This design was run with a modified .lib file in place of the original IHP SG13G2 PDK's. Gate delays, capacitances and power were changed (see the excerpt below), so these are not the results of the original IHP SG13G2. The PDK's .lef, .gds and wire RC files are unchanged.

--- src/rtl/rvx_uart_bus_bridge.sv ---
// UART debug initiator: 8N1 'W'/'R' command frames become single 32-bit register-bus transactions.
// Request pulses one clock after the last command byte's stop sample; the reply start bit follows the response capture by one clock.
module rvx_uart_bus_bridge #(
    parameter logic [31:0] CYCLES_PER_BAUD = 32'd868,
    parameter logic [31:0] TIMEOUT_CYCLES  = 32'd1024
) (
    input  logic        clock,
    input  logic        reset,
    input  logic        uart_rx,
    output logic        uart_tx,
    output logic [31:0] rw_address,
    input  logic [31:0] read_data,
    output logic        read_request,
    input  logic        read_response,
    output logic [31:0] write_data,
    output logic [3:0]  write_strobe,
    output logic        write_request,
    input  logic        write_response,
    output logic        busy
);
    localparam logic [31:0] HALF_BAUD = CYCLES_PER_BAUD >> 1;
    localparam logic [7:0]  CMD_W = 8'h57;
    localparam logic [7:0]  CMD_R = 8'h52;

    typedef enum logic [2:0] {S_IDLE, S_GET_ADDR, S_GET_DATA, S_ISSUE, S_WAIT, S_SEND} state_t;
    state_t state, state_n;

    logic        rx_meta, rx_s;
    logic        rx_active, rx_vld;
    logic [31:0] rcnt;
    logic [3:0]  rbit;
    logic [7:0]  rsh, rx_byte;

    logic        cmd_write;
    logic [1:0]  bcnt;
    logic [31:0] tcnt;
    logic        resp_ok;

    logic        tx_active;
    logic [31:0] tx_cnt;
    logic [3:0]  tx_bit;
    logic [8:0]  tx_sh;
    logic [23:0] rep_dat;
    logic [1:0]  rep_left;
    logic        tx_last;
    logic [7:0]  rep_first;
    logic [23:0] rep_rest;
    logic [1:0]  rep_n;

    always_ff @(posedge clock or posedge reset) begin
        if (reset) begin
            rx_meta <= 1'b1;
            rx_s    <= 1'b1;
        end else begin
            rx_meta <= uart_rx;
            rx_s    <= rx_meta;
        end
    end

    // Receiver: rbit 0..7 are data bits, rbit 8 is the stop bit.
    always_ff @(posedge clock or posedge reset) begin
        if (reset) begin
            rx_active <= 1'b0;
            rcnt      <= 32'd0;
            rbit      <= 4'd0;
            rsh       <= 8'h00;
            rx_vld    <= 1'b0;
            rx_byte   <= 8'h00;
        end else begin
            rx_vld <= 1'b0;
            if (!rx_active) begin
                if (rx_s) begin
                    rcnt <= 32'd0;
                end else if (rcnt == HALF_BAUD - 32'd1) begin
                    rx_active <= 1'b1;
                    rcnt      <= 32'd0;
                    rbit      <= 4'd0;
                end else begin
                    rcnt <= rcnt + 32'd1;
                end
            end else if (rcnt == CYCLES_PER_BAUD - 32'd1) begin
                rcnt <= 32'd0;
                if (rbit == 4'd8) begin
                    rx_active <= 1'b0;
                    if (rx_s) begin
                        rx_vld  <= 1'b1;
                        rx_byte <= rsh;
                    end
                end else begin
                    rsh  <= {rx_s, rsh[7:1]};
                    rbit <= rbit + 4'd1;
                end
            end else begin
                rcnt <= rcnt + 32'd1;
            end
        end
    end

    assign resp_ok = cmd_write ? write_response : read_response;
    assign tx_last = tx_active && (tx_cnt == CYCLES_PER_BAUD - 32'd1) &&
                     (tx_bit == 4'd9) && (rep_left == 2'd0);
    assign busy    = (state != S_IDLE);

    always_ff @(posedge clock or posedge reset) begin
        if (reset) state <= S_IDLE;
        else       state <= state_n;
    end

    always_comb begin
        state_n = state;
        case (state)
            S_IDLE:     if (rx_vld && (rx_byte == CMD_W || rx_byte == CMD_R)) state_n = S_GET_ADDR;
            S_GET_ADDR: if (rx_vld && bcnt == 2'd3) state_n = cmd_write ? S_GET_DATA : S_ISSUE;
            S_GET_DATA: if (rx_vld && bcnt == 2'd3) state_n = S_ISSUE;
            S_ISSUE:    state_n = S_WAIT;
            // A response on the final counted cycle wins over the timeout.
            S_WAIT:     if (resp_ok || tcnt == TIMEOUT_CYCLES - 32'd1) state_n = S_SEND;
            S_SEND:     if (tx_last) state_n = S_IDLE;
            default:    state_n = S_IDLE;
        endcase
    end

    always_comb begin
        rep_first = 8'h45;
        rep_rest  = 24'h0;
        rep_n     = 2'd0;
        if (resp_ok) begin
            if (cmd_write) begin
                rep_first = 8'h4B;
            end else begin
                rep_first = read_data[7:0];
                rep_rest  = read_data[31:8];
                rep_n     = 2'd3;
            end
        end
    end

    always_ff @(posedge clock or posedge reset) begin
        if (reset) begin
            uart_tx       <= 1'b1;
            rw_address    <= 32'd0;
            write_data    <= 32'd0;
            write_strobe  <= 4'h0;
            read_request  <= 1'b0;
            write_request <= 1'b0;
            cmd_write     <= 1'b0;
            bcnt          <= 2'd0;
            tcnt          <= 32'd0;
            tx_active     <= 1'b0;
            tx_cnt        <= 32'd0;
            tx_bit        <= 4'd0;
            tx_sh         <= 9'h1FF;
            rep_dat       <= 24'h0;
            rep_left      <= 2'd0;
        end else begin
            read_request  <= 1'b0;
            write_request <= 1'b0;
            tcnt <= (state == S_WAIT) ? tcnt + 32'd1 : 32'd0;

            if (state == S_IDLE && state_n == S_GET_ADDR) begin
                cmd_write <= (rx_byte == CMD_W);
                bcnt      <= 2'd0;
            end
            if (rx_vld && state == S_GET_ADDR) begin
                rw_address <= {rx_byte, rw_address[31:8]};
                bcnt       <= bcnt + 2'd1;
            end
            if (rx_vld && state == S_GET_DATA) begin
                write_data <= {rx_byte, write_data[31:8]};
                bcnt       <= bcnt + 2'd1;
            end
            if (state != S_ISSUE && state_n == S_ISSUE) begin
                read_request  <= !cmd_write;
                write_request <= cmd_write;
                write_strobe  <= cmd_write ? 4'hF : 4'h0;
            end

            // Transmitter: start bit goes out on the same edge that enters SEND.
            if (state == S_WAIT && state_n == S_SEND) begin
                write_strobe <= 4'h0;
                rep_dat      <= rep_rest;
                rep_left     <= rep_n;
                tx_sh        <= {1'b1, rep_first};
                uart_tx      <= 1'b0;
                tx_cnt       <= 32'd0;
                tx_bit       <= 4'd0;
                tx_active    <= 1'b1;
            end else if (tx_active) begin
                if (tx_cnt == CYCLES_PER_BAUD - 32'd1) begin
                    tx_cnt <= 32'd0;
                    if (tx_bit == 4'd9) begin
                        if (rep_left != 2'd0) begin
                            tx_sh    <= {1'b1, rep_dat[7:0]};
                            rep_dat  <= {8'h00, rep_dat[23:8]};
                            rep_left <= rep_left - 2'd1;
                            uart_tx  <= 1'b0;
                            tx_bit   <= 4'd0;
                        end else begin
                            tx_active <= 1'b0;
                        end
                    end else begin
                        uart_tx <= tx_sh[0];
                        tx_sh   <= {1'b1, tx_sh[8:1]};
                        tx_bit  <= tx_bit + 4'd1;
                    end
                end else begin
                    tx_cnt <= tx_cnt + 32'd1;
                end
            end
        end
    end
endmodule

--- config.mk ---
export PLATFORM = ihp-sg13g2
export DESIGN_NAME = rvx_uart_bus_bridge
export DESIGN_NICKNAME = d
export VERILOG_FILES = /design/src/rtl/rvx_uart_bus_bridge.sv
export SDC_FILE = /design/constraint.sdc
export NUM_CORES = 1
export LEC_CHECK = 0
export ABC_AREA = 1
export BUFFER_PORTS_ARGS = -buffer_cell sg13g2_buf_2
export CORE_MARGIN = 22
export CORE_UTILIZATION = 50
export CTS_BUF_LIST = sg13g2_buf_8
export DETAILED_ROUTE_END_ITERATION = 16
export HOLD_SLACK_MARGIN = 0.12
export LIB_FILES = /design/modified/sg13g2_stdcell_typ_1p20V_25C.lib
export PLACE_DENSITY = 0.79
export SYNTH_ARGS = -nofsm -noshare
export SYNTH_HDL_FRONTEND = slang
export SYNTH_SLANG_ARGS = --single-unit
--- constraint.sdc ---
create_clock -name clock -period 7.58 [get_ports clock]
set_input_delay 0.379 -clock clock [delete_from_list [all_inputs] [get_ports clock]]
set_output_delay 0.379 -clock clock [all_outputs]
set_load 0.005 [all_outputs]
--- ihp-sg13g2_excerpts/config.mk ---
# Excerpt of ihp-sg13g2/config.mk
# The design's config.mk overrides what is set with ?=.
export DONT_USE_CELLS += \
sg13g2_lgcp_1 \
sg13g2_sighold \
sg13g2_slgcp_1 \
sg13g2_dfrbp_2
export IO_PLACER_V ?= Metal2
export IO_PLACER_H ?= Metal3
export CORE_MARGIN ?= 17.5
export PLACE_DENSITY ?= 0.65
export MIN_ROUTING_LAYER    ?= Metal2
export MAX_ROUTING_LAYER    ?= Metal5
--- ihp-sg13g2_excerpts/tech.lef ---
# Excerpt of ihp-sg13g2/lef/sg13g2_tech.lef
LAYER Metal1
  TYPE ROUTING ;
  DIRECTION HORIZONTAL ;
  PITCH 0.42 ;
  WIDTH 0.16 ;
END Metal1
LAYER Metal2
  TYPE ROUTING ;
  DIRECTION VERTICAL ;
  PITCH 0.48 ;
  WIDTH 0.20 ;
END Metal2
LAYER Metal3
  TYPE ROUTING ;
  DIRECTION HORIZONTAL ;
  PITCH 0.42 ;
  WIDTH 0.20 ;
END Metal3
LAYER Metal4
  TYPE ROUTING ;
  DIRECTION VERTICAL ;
  PITCH 0.48 ;
  WIDTH 0.20 ;
END Metal4
LAYER Metal5
  TYPE ROUTING ;
  DIRECTION HORIZONTAL ;
  PITCH 0.42 ;
  WIDTH 0.20 ;
END Metal5
# Excerpt of ihp-sg13g2/lef/sg13g2_stdcell.lef
SITE CoreSite
  CLASS CORE ;
  SIZE 0.48 BY 3.78 ;
END CoreSite
--- ihp-sg13g2_excerpts/setRC.tcl ---
# Excerpt of ihp-sg13g2/setRC.tcl
# kohm/um and pF/um, for estimates until the routed wires are extracted.
set_layer_rc -layer Metal2 -resistance 2.53519E-03 -capacitance 1.69121E-04
set_layer_rc -layer Metal3 -resistance 1.54329E-03 -capacitance 1.82832E-04
set_layer_rc -layer Metal4 -resistance 6.31424E-04 -capacitance 1.66454E-04
set_layer_rc -layer Metal5 -resistance 6.84051E-04 -capacitance 8.57431E-05
set_wire_rc -signal -resistance 2.07259E-03 -capacitance 1.73072E-04
set_wire_rc -clock -resistance 2.48603E-03 -capacitance 1.44812E-04
--- ihp-sg13g2_excerpts/modified/cells.lib ---
/* modified .lib: these are not the original PDK's values */
/* Excerpt of the modified library that the flow read. Cells: for some kinds of gate, the type with
   the most total area after synthesis of the first run. Some cells of the worst setup path after
   layout of the first run are included. Some of that path's arcs have their delay table, with only
   the index points near the path's slews and loads. Of an arc's conditions, only those that set its
   delay on the path are kept. The other tables are samples, cut to their first index points. Other
   cells, attributes and tables are omitted. */
/* /design/modified/sg13g2_stdcell_typ_1p20V_25C.lib (modified) */
library (sg13g2_stdcell_typ_1p20V_25C) {
  delay_model : table_lookup;
  capacitive_load_unit (1,pf);
  leakage_power_unit : "1pW";
  time_unit : "1ns";
  voltage_unit : "1V";
  nom_voltage : 1.2;
  power_lut_template (POWER_7x7ds1) {
    variable_1 : input_transition_time;
    variable_2 : total_output_net_capacitance;
  }
  lu_table_template (TIMING_DELAY_7x7ds1) {
    variable_1 : input_net_transition;
    variable_2 : total_output_net_capacitance;
  }
  power_lut_template (passive_POWER_7x1ds1) {
    variable_1 : input_transition_time;
  }
  cell (sg13g2_a21oi_1) {
    area : 9.072;
    cell_leakage_power : 162.557;
    pin (Y) {
      direction : "output";
      function : "!((A1*A2)+B1)";
    }
    pin (A1) {
      direction : "input";
      capacitance : 0.00394824;
    }
    pin (A2) {
      direction : "input";
      capacitance : 0.00399483;
    }
    pin (B1) {
      direction : "input";
      capacitance : 0.00377056;
    }
  }
  cell (sg13g2_a22oi_1) {
    area : 10.8486;
    pin (Y) {
      direction : "output";
      function : "!((A1*A2)+(B1*B2))";
      timing () {
        related_pin : "A1";
        timing_sense : negative_unate;
        timing_type : combinational;
        when : "(A2 * B1)";
        cell_fall (TIMING_DELAY_7x7ds1) {
          index_1 ("0.0966, 0.174, 0.3294");
          index_2 ("0.001, 0.0234, 0.039");
          values ( \
            "0.0814122, 0.194429, 0.263547", \
            "0.103219, 0.234457, 0.307056", \
            "0.133925, 0.298334, 0.382644" \
          );
        }
      }
    }
    pin (A1) {
      direction : "input";
      capacitance : 0.00406573;
    }
    pin (A2) {
      direction : "input";
      capacitance : 0.00405535;
    }
    pin (B1) {
      direction : "input";
      capacitance : 0.00397961;
    }
    pin (B2) {
      direction : "input";
      capacitance : 0.00395016;
    }
  }
  cell (sg13g2_and3_1) {
    area : 12.7008;
    cell_leakage_power : 195.06;
    pin (X) {
      direction : "output";
      function : "(A*B*C)";
      timing () {
        related_pin : "A";
        timing_sense : positive_unate;
        timing_type : combinational;
        cell_rise (TIMING_DELAY_7x7ds1) {
          index_1 ("0.0186, 0.0966, 0.174");
          index_2 ("0.001, 0.0234");
          values ( \
            "0.134851, 0.248262", \
            "0.18255, 0.296727", \
            "0.217274, 0.333753" \
          );
        }
      }
    }
    pin (A) {
      direction : "input";
      capacitance : 0.00349929;
    }
    pin (B) {
      direction : "input";
      capacitance : 0.00346989;
    }
    pin (C) {
      direction : "input";
      capacitance : 0.00348102;
    }
  }
  cell (sg13g2_buf_1) {
    area : 7.2576;
    cell_leakage_power : 142.309;
    pin (X) {
      direction : "output";
      function : "A";
      timing () {
        related_pin : "A";
        timing_sense : positive_unate;
        timing_type : combinational;
        cell_fall (TIMING_DELAY_7x7ds1) {
          index_1 ("0.0966, 0.174");
          index_2 ("0.001, 0.0234, 0.039");
          values ( \
            "0.0863361, 0.143557, 0.178856", \
            "0.106475, 0.165099, 0.200507" \
          );
        }
      }
    }
    pin (A) {
      direction : "input";
      capacitance : 0.00276134;
    }
  }
  cell (sg13g2_dfrbpq_1) {
    area : 48.9888;
    cell_leakage_power : 382.887;
    pin (Q) {
      direction : "output";
      function : "IQ";
      timing () {
        related_pin : "CLK";
        timing_sense : non_unate;
        timing_type : rising_edge;
        cell_rise (TIMING_DELAY_7x7ds1) {
          index_1 ("0.0186, 0.0966, 0.174");
          index_2 ("0.001, 0.0234");
          values ( \
            "0.176633, 0.250358", \
            "0.219088, 0.293463", \
            "0.248094, 0.322332" \
          );
        }
      }
    }
    pin (CLK) {
      direction : "input";
      capacitance : 0.00384986;
      internal_power () {
        rise_power (passive_POWER_7x1ds1) {
          index_1 ("0.0186, 0.0966");
          values ( \
            "0.015576, 0.0150313" \
          );
        }
      }
    }
    pin (D) {
      direction : "input";
      capacitance : 0.00197327;
    }
    pin (RESET_B) {
      direction : "input";
      capacitance : 0.00707046;
    }
    ff (IQ,IQN) {
      clear : "RESET_B'";
      clocked_on : "CLK";
      next_state : "D";
    }
  }
  cell (sg13g2_inv_1) {
    area : 5.4432;
    cell_leakage_power : 85.6844;
    pin (Y) {
      direction : "output";
      function : "!(A)";
      timing () {
        related_pin : "A";
        timing_sense : negative_unate;
        timing_type : combinational;
        cell_rise (TIMING_DELAY_7x7ds1) {
          index_1 ("0.0186, 0.0966, 0.174");
          index_2 ("0.001, 0.0234, 0.039");
          values ( \
            "0.0195365, 0.0806521, 0.12173", \
            "0.0378417, 0.12101, 0.163725", \
            "0.0469863, 0.152978, 0.200675" \
          );
        }
      }
      internal_power () {
        related_pin : "A";
        rise_power (POWER_7x7ds1) {
          index_1 ("0.0186, 0.0966, 0.174");
          index_2 ("0.001, 0.0234");
          values ( \
            "0.00241421, 0.00310452", \
            "0.00241349, 0.00272025", \
            "0.00270523, 0.00263169" \
          );
        }
      }
    }
    pin (A) {
      direction : "input";
      capacitance : 0.00387106;
    }
  }
  cell (sg13g2_mux2_1) {
    area : 18.144;
    cell_leakage_power : 231.559;
    pin (X) {
      direction : "output";
      function : "(!S*A0)+(S*A1)";
      timing () {
        related_pin : "A0";
        timing_sense : positive_unate;
        timing_type : combinational;
        cell_rise (TIMING_DELAY_7x7ds1) {
          index_1 ("0.0186, 0.0966");
          index_2 ("0.001, 0.0234");
          values ( \
            "0.112756, 0.213546", \
            "0.163441, 0.264706" \
          );
        }
      }
    }
    pin (A0) {
      direction : "input";
      capacitance : 0.00316983;
    }
    pin (A1) {
      direction : "input";
      capacitance : 0.00328846;
    }
    pin (S) {
      direction : "input";
      capacitance : 0.00575735;
    }
  }
  cell (sg13g2_nand2_1) {
    area : 7.2576;
    cell_leakage_power : 117.806;
    pin (Y) {
      direction : "output";
      function : "!(A*B)";
    }
    pin (A) {
      direction : "input";
      capacitance : 0.00380943;
    }
    pin (B) {
      direction : "input";
      capacitance : 0.00393112;
    }
  }
  cell (sg13g2_nand3_1) {
    area : 9.072;
    pin (Y) {
      direction : "output";
      function : "!(A*B*C)";
      timing () {
        related_pin : "A";
        timing_sense : negative_unate;
        timing_type : combinational;
        cell_fall (TIMING_DELAY_7x7ds1) {
          index_1 ("0.0966, 0.174");
          index_2 ("0.001, 0.0234");
          values ( \
            "0.0881642, 0.275693", \
            "0.108754, 0.320458" \
          );
        }
      }
    }
    pin (A) {
      direction : "input";
      capacitance : 0.0038013;
    }
    pin (B) {
      direction : "input";
      capacitance : 0.00397253;
    }
    pin (C) {
      direction : "input";
      capacitance : 0.0039325;
    }
  }
  cell (sg13g2_nor2_1) {
    area : 7.2576;
    cell_leakage_power : 67.168;
    pin (Y) {
      direction : "output";
      function : "!(A+B)";
      timing () {
        related_pin : "B";
        timing_sense : negative_unate;
        timing_type : combinational;
        cell_rise (TIMING_DELAY_7x7ds1) {
          index_1 ("0.0186, 0.0966, 0.174");
          index_2 ("0.001, 0.0234, 0.039, 0.0648");
          values ( \
            "0.0347348, 0.164526, 0.252817, 0.398059", \
            "0.0571519, 0.199124, 0.287513, 0.433315", \
            "0.0692607, 0.23172, 0.32137, 0.467102" \
          );
        }
      }
      internal_power () {
        related_pin : "B";
        rise_power (POWER_7x7ds1) {
          index_1 ("0.0186, 0.0966, 0.174");
          index_2 ("0.001, 0.0234, 0.039");
          values ( \
            "0.00384318, 0.00456201, 0.00456633", \
            "0.00369966, 0.00412622, 0.00418733", \
            "0.00396478, 0.00408816, 0.00412092" \
          );
        }
      }
    }
    pin (A) {
      direction : "input";
      capacitance : 0.00389207;
    }
    pin (B) {
      direction : "input";
      capacitance : 0.0037364;
    }
  }
  cell (sg13g2_nor3_2) {
    area : 16.3296;
    pin (Y) {
      direction : "output";
      function : "!(A+B+C)";
      timing () {
        related_pin : "C";
        timing_sense : negative_unate;
        timing_type : combinational;
        cell_rise (TIMING_DELAY_7x7ds1) {
          index_1 ("0.0186, 0.0966, 0.174, 0.3294, 0.6408");
          index_2 ("0.001, 0.0468");
          values ( \
            "0.0453719, 0.248455", \
            "0.0681369, 0.277182", \
            "0.0821153, 0.307179", \
            "0.10132, 0.365352", \
            "0.129074, 0.46051" \
          );
        }
      }
    }
    pin (A) {
      direction : "input";
      capacitance : 0.0073724;
    }
    pin (B) {
      direction : "input";
      capacitance : 0.0073623;
    }
    pin (C) {
      direction : "input";
      capacitance : 0.00713197;
    }
  }
  cell (sg13g2_o21ai_1) {
    area : 9.072;
    cell_leakage_power : 132.972;
    pin (Y) {
      direction : "output";
      function : "!((A1+A2)*B1)";
      timing () {
        related_pin : "A1";
        timing_sense : negative_unate;
        timing_type : combinational;
        cell_rise (TIMING_DELAY_7x7ds1) {
          index_1 ("0.0186, 0.0966");
          index_2 ("0.001, 0.0234, 0.039");
          values ( \
            "0.0895676, 0.29966, 0.443519", \
            "0.127767, 0.343083, 0.48732" \
          );
        }
      }
    }
    pin (A1) {
      direction : "input";
      capacitance : 0.00461902;
    }
    pin (A2) {
      direction : "input";
      capacitance : 0.00457662;
    }
    pin (B1) {
      direction : "input";
      capacitance : 0.00439719;
    }
  }
  cell (sg13g2_xnor2_1) {
    area : 14.5152;
    cell_leakage_power : 225.93;
    pin (Y) {
      direction : "output";
      function : "!(A^B)";
      timing () {
        related_pin : "A";
        timing_sense : non_unate;
        timing_type : combinational;
        cell_rise (TIMING_DELAY_7x7ds1) {
          index_1 ("0.0186, 0.0966, 0.174");
          index_2 ("0.001, 0.0234, 0.039");
          values ( \
            "0.0533082, 0.182687, 0.27082", \
            "0.080299, 0.214211, 0.302701", \
            "0.0970663, 0.24144, 0.330694" \
          );
        }
      }
    }
    pin (A) {
      direction : "input";
      capacitance : 0.00640884;
    }
    pin (B) {
      direction : "input";
      capacitance : 0.00580067;
    }
  }
}
The following results are with the modified .lib, not the original.
### Word-level counts from Yosys, hierarchy flattened

Cells that the tools add are included.

* reductions and logical operators: 29
* $add $sub $neg: 7
* bitwise operators: 1
* muxes and demuxes: 74
* eq/ne operators: 22

Operators by type and width (count)
* $mux 32: 8
* $mux 24: 7
* $add 32x1->32 const B: 3
* $eq 32x10->1 const B: 3
* $mux 4: 13
* $mux 9: 5
* $eq 32x9->1 const B: 1
* $mux 1: 23
* $mux 2: 10
* $pmux 3 s6: 1
* $eq 8x7->1 const B: 2
* $mux 8: 2
* $mux 3: 5
* $reduce_bool 2->1: 7
* $reduce_and 4->1: 3
* $logic_and 1x1->1: 10
* $eq 3x2->1 const B: 3
* $eq 3x3->1 const B: 3
* $add 4x1->4 const B: 2
* $eq 4x4->1 const B: 2
* $eq 3x1->1 const B: 2
* $ne 3x2->1 const B: 2
* $reduce_and 3->1: 2
* $reduce_bool 3->1: 2
* 10 further kinds: 12

* bits of input ports: 37
* flip-flop bits (word level): 237

### Longest topological paths before layout

Gate-level depths: netlist of the first run.

* depth after elaboration: 11
* mapped depth: 22
* mapped depth without buffers: 22

### Worst setup path after synthesis of the first run

No wires, ideal clock.

* kind: reg2reg
* start point: register rcnt[0]
* end point: register rcnt[31]
* period minus slack after synthesis: 2.602 ns
* arrival time: 2.459 ns
* setup time: 0.143 ns
* data required time: 7.437 ns
* stages on the path, launching flop included: 23
* setup slack: 4.978 ns
* buffers on the path: 0
* cell sequence: dfrbpq_1 -> inv_1 -> nor2b_2 -> nand2_2 -> nor4_2 -> nand2_2 -> nor2b_2 -> nand2_2 -> nor2_2 -> nand2_1 -> nor2_2 -> inv_1 -> nor3_2 -> nor2b_2 -> nand2_2 -> nor3_2 -> nor2b_2 -> nand2_2 -> inv_1 -> nand3_1 -> nor3_2 -> xnor2_1 -> nor2_1

* word-level cells in the longest chain between the ends: 4
* elaborated cells on any way between the ends: 7

RTL lines
* start, declared: line 30 `logic [31:0] rcnt;`
* start signal, assigned: line 79 `rcnt <= rcnt + 32'd1;`
* start signal, assigned: line 94 `rcnt <= rcnt + 32'd1;`
* $add 32x1->32 / $eq 32x9->1 (equally long branches): line 79, 94, 74
* $mux 32: line 74 `end else if (rcnt == HALF_BAUD - 32'd1) begin`
* $mux 32: line 72 `if (rx_s) begin`
* $mux 32 *: line 71 `if (!rx_active) begin`

Mark *: on every way between the ends. The rest lies on a longest branch, timed or not.
A chain may end at the register's enable or synchronous reset.

### Worst setup path after layout of the first run

* start point: register tcnt[0]
* end point: register tx_bit[3]

* word-level cells in the longest chain between the ends: 8
* elaborated cells on any way between the ends: 11

RTL lines
* start, declared: line 36 `logic [31:0] tcnt;`
* start signal, assigned: line 158 `tcnt <= (state == S_WAIT) ? tcnt + 32'd1 : 32'd0;`
* $eq 32x10->1 *: line 117 `S_WAIT: if (resp_ok || tcnt == TIMEOUT_CYCLES - 32'd1) state_n = S_SEND;`
* $logic_or 1x1->1 *: line 117
* $mux 3 *: line 117
* $pmux 3 s6 *: line 111 `case (state)`
* $eq 3x3->1 *: line 179 `if (state == S_WAIT && state_n == S_SEND) begin`
* $logic_and 1x1->1 *: line 179
* $ne 3x2->1 (no line) / $reduce_bool 2->1 (equally long branches)
* $reduce_and 3->1 (no line)
* end signal, assigned: line 204 `tx_bit <= tx_bit + 4'd1;`
* end, declared: line 41 `logic [3:0] tx_bit;`

Marked as above.

### Use of the excerpt's cells after synthesis of the first run

Instances and area
* dfrbpq_1: count 233, area of all instances 11414.4 sq um
* nor2_1: count 200, area of all instances 1451.5 sq um
* inv_1: count 182, area of all instances 990.7 sq um
* mux2_1: count 46, area of all instances 834.6 sq um
* a21oi_1: count 56, area of all instances 508.0 sq um
* nand2_1: count 52, area of all instances 377.4 sq um
* o21ai_1: count 36, area of all instances 326.6 sq um
* a22oi_1: count 29, area of all instances 314.6 sq um
* buf_1: count 33, area of all instances 239.5 sq um
* nand3_1: count 25, area of all instances 226.8 sq um
* nor3_2: count 13, area of all instances 212.3 sq um
* xnor2_1: count 7, area of all instances 101.6 sq um
* and3_1: count 5, area of all instances 63.5 sq um
* types not in the excerpt (14): count 207, area of all instances 2095.6 sq um
* all cells: count 1124, area of all instances 19157.2 sq um

### Cell delays on the worst setup path of the routed design of the first run

Extracted parasitics: loads include the wires, and delays are computed at the effective capacitance, not at the whole load.

* kind: reg2reg
* clock arrival at the launching flip-flop: 0.2927 ns

Arcs
* dfrbpq_1: timing arc CLK->Q, edges rise->rise, wire delay to the input 0.0000 ns, input transition 0.0348 ns, load capacitance 0.0204 pF, arc delay 0.2493 ns
* nand2_2: timing arc A->Y, edges rise->fall, wire delay to the input 0.0001 ns, input transition 0.1018 ns, load capacitance 0.0165 pF, arc delay 0.1154 ns
* nor3_2: timing arc C->Y, edges fall->rise, wire delay to the input 0.0001 ns, input transition 0.0901 ns, load capacitance 0.0193 pF, arc delay 0.1497 ns
* nand3_1: timing arc A->Y, edges rise->fall, wire delay to the input 0.0001 ns, input transition 0.1536 ns, load capacitance 0.0198 pF, arc delay 0.2758 ns
* nor3_2: timing arc C->Y, edges fall->rise, wire delay to the input 0.0003 ns, input transition 0.2510 ns, load capacitance 0.0201 pF, arc delay 0.1934 ns
* inv_1: timing arc A->Y, edges rise->fall, wire delay to the input 0.0002 ns, input transition 0.1787 ns, load capacitance 0.0200 pF, arc delay 0.1307 ns
* nor3_1: timing arc C->Y, edges fall->rise, wire delay to the input 0.0002 ns, input transition 0.1030 ns, load capacitance 0.0068 pF, arc delay 0.1316 ns
* nor2_1: timing arc B->Y, edges rise->fall, wire delay to the input 0.0001 ns, input transition 0.1298 ns, load capacitance 0.0417 pF, arc delay 0.1770 ns
* inv_1: timing arc A->Y, edges fall->rise, wire delay to the input 0.0003 ns, input transition 0.1607 ns, load capacitance 0.0339 pF, arc delay 0.1790 ns
* nor2_1: timing arc B->Y, edges rise->fall, wire delay to the input 0.0002 ns, input transition 0.1522 ns, load capacitance 0.0364 pF, arc delay 0.1757 ns
* inv_1: timing arc A->Y, edges fall->rise, wire delay to the input 0.0002 ns, input transition 0.1358 ns, load capacitance 0.0107 pF, arc delay 0.0835 ns
* nor2_1: timing arc B->Y, edges rise->fall, wire delay to the input 0.0001 ns, input transition 0.0672 ns, load capacitance 0.0111 pF, arc delay 0.0642 ns
* nor2_1: timing arc B->Y, edges fall->rise, wire delay to the input 0.0000 ns, input transition 0.0527 ns, load capacitance 0.0428 pF, arc delay 0.2889 ns
* inv_1: timing arc A->Y, edges rise->fall, wire delay to the input 0.0004 ns, input transition 0.3538 ns, load capacitance 0.0254 pF, arc delay 0.2054 ns
* buf_1: timing arc A->X, edges fall->fall, wire delay to the input 0.0004 ns, input transition 0.1445 ns, load capacitance 0.0317 pF, arc delay 0.1754 ns
* nor2_1: timing arc B->Y, edges fall->rise, wire delay to the input 0.0006 ns, input transition 0.1058 ns, load capacitance 0.0147 pF, arc delay 0.1469 ns
* a22oi_1: timing arc A1->Y, edges rise->fall, wire delay to the input 0.0001 ns, input transition 0.1417 ns, load capacitance 0.0043 pF, arc delay 0.1123 ns
* inv_1: timing arc A->Y, edges fall->rise, wire delay to the input 0.0000 ns, input transition 0.0759 ns, load capacitance 0.0024 pF, arc delay 0.0380 ns

* arrival time: 3.1881 ns
* data required time: 7.7466 ns
* setup slack: 4.5584 ns

The following results are with the modified .lib, not the original.
==> reports/metrics.yaml, run 1 <==
setup_path:
  start_kind: "flip-flop"
  crit_path_max_fanout: 8
  arrival_ns: 3.19
  critical_path_class: "reg -> reg"
  crit_required_ns: 7.75
  cp-end-kind: "flip-flop"
clock_tree:
  cts_setup_buffers: 0
  cts_sinks: 233
  clk_transition_reported_paths_ns: 0.04
  cts_max_level: 3
  cts_buffers: 39
  cts_resized: 0
  hold_buffers: 0
  insertion_delay_ns: 0.30
  cts-root-buf: "buf_8"
  cts.path.max_buffers: 3
  cts_tree: "built"
worst_hold_path:
  worstHoldPathType: "in -> reg"
global_route:
  grt_usage_pct: 7.14
  first_global_vias: 8065
  grt_antenna_before_repair: 0
  grt_max_degree: 9
  grt_pass1_wl_um: 50400
  overflow: 0
sta:
  timing.hold.ws_ns: 0.193
  hold_viol: 0
  setup_viol: 0
  finalWorstSetupSlack_ns: 4.56
  drv_fanout: 0
  period_needed_ns: 3.02
  clock.fmax_mhz: 331
  slew_viol_final: 0
  fin_setup_tns_ns: 0
  rsz0062_at_grt: "false"
  timing.final.crit_share_pct: 39.9
  fin_skew_ns: 0.00892
  slew_headroom_pct: 82.9
  worst_pin_slew_ns: 0.429
synth:
  ys_seq_elements: 233
  yosys.area.top_type: "dfrbpq_1"
  synthesis.nets: 1161
  avgSynthCellArea_um2: 17.0
  synth_cells: 1124
  synth_ff_type: "dfrbpq_1"
  syn-cell-area_um2: 19200
  synth_top_area_share_pct: 59.6
  yosysWarnings: 1
  synth_area_leaders: "dfrbpq_1 (60%), nor2_1 (7.6%), nor3_1 (5.4%)"
  yosysUniqueCellTypes: 27
  yosysMostFrequentCell: "dfrbpq_1"
  yosysSeqAreaShare_pct: 59.6
  synth_commonest_cells: "dfrbpq_1 (233), nor2_1 (200), inv_1 (182), nor3_1 (115), a21oi_1 (56)"
route:
  metal4WireLength_um: 636
  drt_iter0_drc: 375
  ant_nets: 0
  avgViaCountPerCell: 6.07
  drc: 0
  drt-metal2-wl_um: 17400
  routedWlPerCell_um: 23.9
  dr_wl_metal3_um: 13500
  wl_um: 31500
  drtPass1Iterations: 4
  num_vias: 8015
outcome:
  outcome: "finished, final reports clean"
pwr:
  swShare_pct: 12.8
  power_switching_mw: 0.441
  p_int_mw: 3.01
  p_per_area_nw_per_um2: 161
  power.total_mw: 3.45
  p_seq_share_pct: 69.4
  power_frac_comb_pct: 2.8
  clock_power_share_pct: 27.8
  ir_drop_uv: 5240
  leakage_nw: 937
floorplan:
  dieArea_um2: 57500
  fp.dieW_um: 240
  start_util_pct: 50.9
  row_count: 51
  core_region_area_um2: 37700
  well_tap_count: 0
  io_pins: 109
  die_h_um: 240
place:
  gp_congestion: 0.553
  port_buffers: 108
  hpwl_um: 24700
  dpl_worst_slack_ns: 4.64
  dp_cells: 1277
job:
  max-cap-violations: 0
layout:
  fin_cells: 1320
  final_nets: 1355
  antenna_cells: 0
  drive_gt1_share_pct: 14.0
  area_growth_pct: 12.0
through the flow:
step | utilization (%) | instance area [um2]
finish | 57.0 | 21500
global placement | 54.3 | 20500
global route | 57.0 | 21500
floorplan | - | 19200
CTS | 57.0 | 21500
detailed placement | 54.3 | 20500
layout by cell type, fill, tap and decap left out:
cell type,netlist,final
buf_1,33,78
xor2_1,3,3
nor2_1,200,200
a21o_1,2,2
dfrbpq_1,233,233
nor2b_1,14,14
nor3_1,115,115
nand3b_1,1,1
a22oi_1,29,29
nor2b_2,6,6
a221oi_1,7,7
nand2_1,52,52
xnor2_1,7,7
buf_8,0,41
nor4_2,3,3
inv_8,0,1
inv_1,182,183
buf_2,0,108
and2_1,1,1
a21oi_1,56,56
mux2_1,46,46
nand3_1,25,25
nor4_1,24,24
o21ai_1,36,36
nand4_1,14,14
nand2_2,10,10
nor3_2,13,13
and3_1,5,5
nand2b_1,4,4
nor2_2,3,3
worst max-delay path, cell delays in order (launching register included):
cell      delay [ns]
dfrbpq_1        0.25
nand2_2         0.12
nor3_2          0.15
nand3_1         0.28
nor3_2          0.19
inv_1           0.13
nor3_1          0.13
nor2_1          0.18
inv_1           0.18
nor2_1          0.18
inv_1           0.08
nor2_1          0.06
nor2_1          0.29
inv_1           0.21
buf_1           0.18
nor2_1          0.15
a22oi_1         0.11
inv_1           0.04
state kept, by name, summed over array words and instances, names as in the netlist, 2 cells and up:
signal / flops
rcnt: 32
rw_address: 32
tcnt: 32
tx_cnt: 32
write_data: 32
rep_dat: 24
rsh: 8
rx_byte: 8
tx_sh: 8
rbit: 4
tx_bit: 4
state: 3
bcnt: 2
rep_left: 2
cells by family (layout without fill, tap and decap cells):
group                  after synthesis  after routing  synth area share, %
AO/OA/AOI/OAI                      130            130                 6.66
XOR/XNOR                            10             10                0.758
buffers and inverters              215            411                 6.42
flip-flops                         233            233                 59.6
multiplexers                        46             46                 4.36
AND/OR/NAND/NOR                    490            490                 22.2
path summary, 6_finish.rpt:
path	from	end	slack, ns	cells past startpoint
max	tcnt[0]$_DFF_PP0_	tx_bit[3]$_DFFE_PP0P_	4.56	17
min	uart_rx	rx_meta$_DFF_PP1_	0.19	2
max reg2reg	tcnt[0]$_DFF_PP0_	tx_bit[3]$_DFFE_PP0P_	4.56	17
min reg2reg	rx_meta$_DFF_PP1_	rx_s$_DFF_PP1_	0.26	0
max in group asynchronous	reset	rw_address[2]$_DFFE_PP0P_	5.20	10
min in group asynchronous	reset	rcnt[25]$_DFF_PP0_	0.55	3
routing by layer:
layer	GRT usage, %	share of wire (%)	vias to the layer above
Metal1	-	-	4279
Metal2	18.3	55	3623
Metal3	11.0	43	113
Metal4	0.0758	2.0	0
Metal5	0	0	-
cell type report:
class	instances	area, um2
clock buffers	41	967
clock inverters	2	23.6
fillers	1981	16200
inverters	182	991
multi-input cells	676	6510
flip-flops and latches	233	11400
repair buffers	186	1550
power groups by stage:
stage	Sequential (mW)	Combinational [mW]	Clock, mW
6_report	2.39	0.0973	0.959
5_1_grt	2.39	0.107	1.01
4_1_cts	2.39	0.0976	0.967
3_5_place_dp	2.42	0.0974	0
3_3_place_gp	2.42	0.0955	0
2_1_floorplan	2.45	0.0685	0
(Power assumes the default switching activity.)
==> run 2, diff against run 1 <==
clock period = 2.88 ns   (was 7.58 ns; I/O delays follow)
The following results are with the modified .lib, not the original.
==> run 2 against run 1 <==
  * The run now ends with setup timing unresolved
  * Sequential cell count did not move
  * Sequential share of layout area fell by 3.2 points
  * Global-route usage grew 0.19 points
  * Final area rose by 6.4%
  * Final cell count is 12% higher
  * Worst setup slack worse by 4.8 ns
  * Via count grew 14%
  * Utilization is 3.7 points higher
  * Worst hold slack lost 0.041 ns
  * First-iteration DRC count is 75% higher
  * Non-clock buffer count up 154
==> reports/metrics.yaml, run 2 (synthesized netlist as in run 1, its figures left out) <==
outcome:
  outcome: "finished, violations left"
  violations: "setup timing"
clock_tree:
  cts_buffers: 39  # unchanged
  cts_max_level: 3  # unchanged
  clk_transition_reported_paths_ns: 0.04  # about the same
  cts.path.max_buffers: 3  # unchanged
  cts_sinks: 233  # unchanged
  cts-root-buf: "buf_8"
  insertion_delay_ns: 0.30  # about the same
  cts_tree: "built"
global_route:
  grt_max_degree: 9  # unchanged
  grt_antenna_before_repair: 0  # unchanged
  overflow: 0  # unchanged
  first_global_vias: 8489  # +5.3%
  grt_usage_pct: 7.33  # +0.19 points
  grt_pass1_wl_um: 51900  # +3.1%
setup_path:
  max_stage_delay_ns: 0.24  # -0.05 ns
  start_kind: "flip-flop"
  crit_required_ns: 3.04  # -4.71 ns
  r2r_start: "rcnt[0]$_DFF_PP0_"
  crit_path_max_fanout: 4  # -4
  ff2ff_setup_slack_ns: -0.25  # -4.81 ns
  cp-end-kind: "flip-flop"
  rr_endpoint: "rcnt[12]$_DFF_PP0_"
  slowest_stage: "dfrbpq_2"
  crit_top_cell: "buf_1"
  reg2reg_depth: 31  # +14
  critical_path_class: "reg -> reg"
  arrival_ns: 3.29  # +0.10 ns
pwr:
  leakage_nw: 906  # -3.3%
  p_per_area_nw_per_um2: 399  # +150%
  ir_drop_uv: 4850  # -7.4%
floorplan:
  start_util_pct: 50.9  # unchanged
  fp.dieW_um: 240  # unchanged
  well_tap_count: 0  # unchanged
  io_pins: 109  # unchanged
  core_region_area_um2: 37700  # unchanged
  row_count: 51  # unchanged
  die_h_um: 240  # unchanged
  dieArea_um2: 57500  # unchanged
route:
  ant_nets: 0  # unchanged
  num_vias: 9154  # +14%
  avgViaCountPerCell: 6.21  # +2.3%
  drtPass1Iterations: 5  # +1
  drc: 0  # unchanged
  routedWlPerCell_um: 24.9  # +4.5%
  drt_iter0_drc: 656  # +75%
  wl_um: 36700  # +17%
place:
  dpl_worst_slack_ns: 0.00813  # -4.63 ns
  gp_congestion: 0.557  # +0.58%
  port_buffers: 108  # unchanged
  hpwl_um: 24600  # about the same
  dp_cells: 1289  # +0.94%
worst_hold_path:
  min_path_cells: 3  # +1
  worstHoldPathType: "in -> reg"
  hold_end: "rep_dat[0]$_DFFE_PP0P_"
  min_from: "read_data[8]"
sta:
  drv_fanout: 0  # unchanged
  timing.final.crit_share_pct: 109  # +69 points
  slew_viol_final: 0  # unchanged
  finalWorstSetupSlack_ns: -0.248  # -4.81 ns
  worst_pin_slew_ns: 0.416  # -0.0124 ns
  fin_skew_ns: 0.0100  # +0.00109 ns
  clock.fmax_mhz: 320  # -3.4%
  setup_viol: 16  # +16
  period_needed_ns: 3.13  # +0.107 ns
  rsz0062_at_grt: "true"
  hold_viol: 0  # unchanged
  slew_headroom_pct: 83.4  # +0.49 points
layout:
  area_growth_pct: 19.2
  fin_cells: 1474  # +12%
  antenna_cells: 0  # unchanged
  final_nets: 1509  # +11%
  layout.cells.most_common: "dfrbpq_1"
  layout_common_cells: "dfrbpq_1 (229), buf_1 (209), nor2_1 (197), inv_1 (178), buf_2 (113)"
  drive_gt1_share_pct: 14.3  # +0.30 points
job:
  max-cap-violations: 0  # unchanged
-- run 2: cell types whose count changed in the layout (fill, tap and decap cells not counted), sizes merged --
cell         previous run  this run
buf                   227       363
dlygate4sd3             0        18
-- run 2: area by class of cell --
type / instances / area (um2)
clock buffer: 41 / 967
clock inverter: 2 / 23.6
fill: 1817 / 14800
inverter: 182 / 1000
multi-input combinational: 676 / 6580
sequential: 233 / 11400
timing repair buffer: 340 / 2840
-- run 2: metal layers --
metal   part of all wire, %  vias to the layer above  GRT usage [%]  routed length (um)
Metal1                    -                     4610              -                   -
Metal5                0.095                        -              0                  35
Metal3                   39                      365           11.3               14500
Metal2                   54                     4175           18.9               19700
Metal4                  6.8                        4              0                2500
-- run 2: worst max-delay path by stage --
stage / from / depth (start not counted) / slack (ns) / end
2_1_floorplan: rcnt[0]$_DFF_PP0_ / 22 / 0.28 / rcnt[31]$_DFF_PP0_
3_3_place_gp: tcnt[0]$_DFF_PP0_ / 20 / 0.14 / tcnt[26]$_DFF_PP0_
3_5_place_dp: tcnt[0]$_DFF_PP0_ / 20 / 0.008 / tcnt[26]$_DFF_PP0_
4_1_cts: tcnt[0]$_DFF_PP0_ / 20 / 0.04 / tcnt[26]$_DFF_PP0_
5_1_grt: rcnt[0]$_DFF_PP0_ / 31 / -0.48 / rcnt[12]$_DFF_PP0_
6_report: rcnt[0]$_DFF_PP0_ / 31 / -0.25 / rcnt[12]$_DFF_PP0_
-- run 2: power by group --
group          total (mW)  switching (mW)  internal (mW)
clock network        2.54           0.986           1.55
registers            6.30          0.0438           6.26
logic               0.283           0.151          0.132
total                9.12            1.18           7.94
-- run 2: timing repair --
| item | CTS | global route |
|---|---|---|
| pin swaps | 1 | 32 |
| gates resized for setup | 0 | 21 |
| setup buffers | 1 | 123 |
| endpoints found under the hold margin | 18 | 2 |
| endpoints found under the setup margin | 1 | 19 |
| hold buffers | 16 | 2 |
-- run 2: stage by stage --
step / hold WS, ns / util [%] / setup TNS [ns] / total power [mW] / instance area [um2]
floorplan: 0.200 / - / 0 / 6.55 / 19200
global placement: 0.211 / 54.6 / 0 / 6.61 / 20600
detailed placement: 0.211 / 54.6 / 0 / 6.62 / 20600
CTS: 0.123 / 57.9 / 0 / 9.11 / 21800
global route: 0.126 / 60.6 / -5.43 / 9.27 / 22800
finish: 0.153 / 60.6 / -1.53 / 9.12 / 22800
-- run 2: worst max-delay path, delay by kind of cell (launching register included) --
kind | cells | cell delay [ns]
simple gates | 10 | 1.17
buf+inv | 21 | 1.61
flops | 1 | 0.24
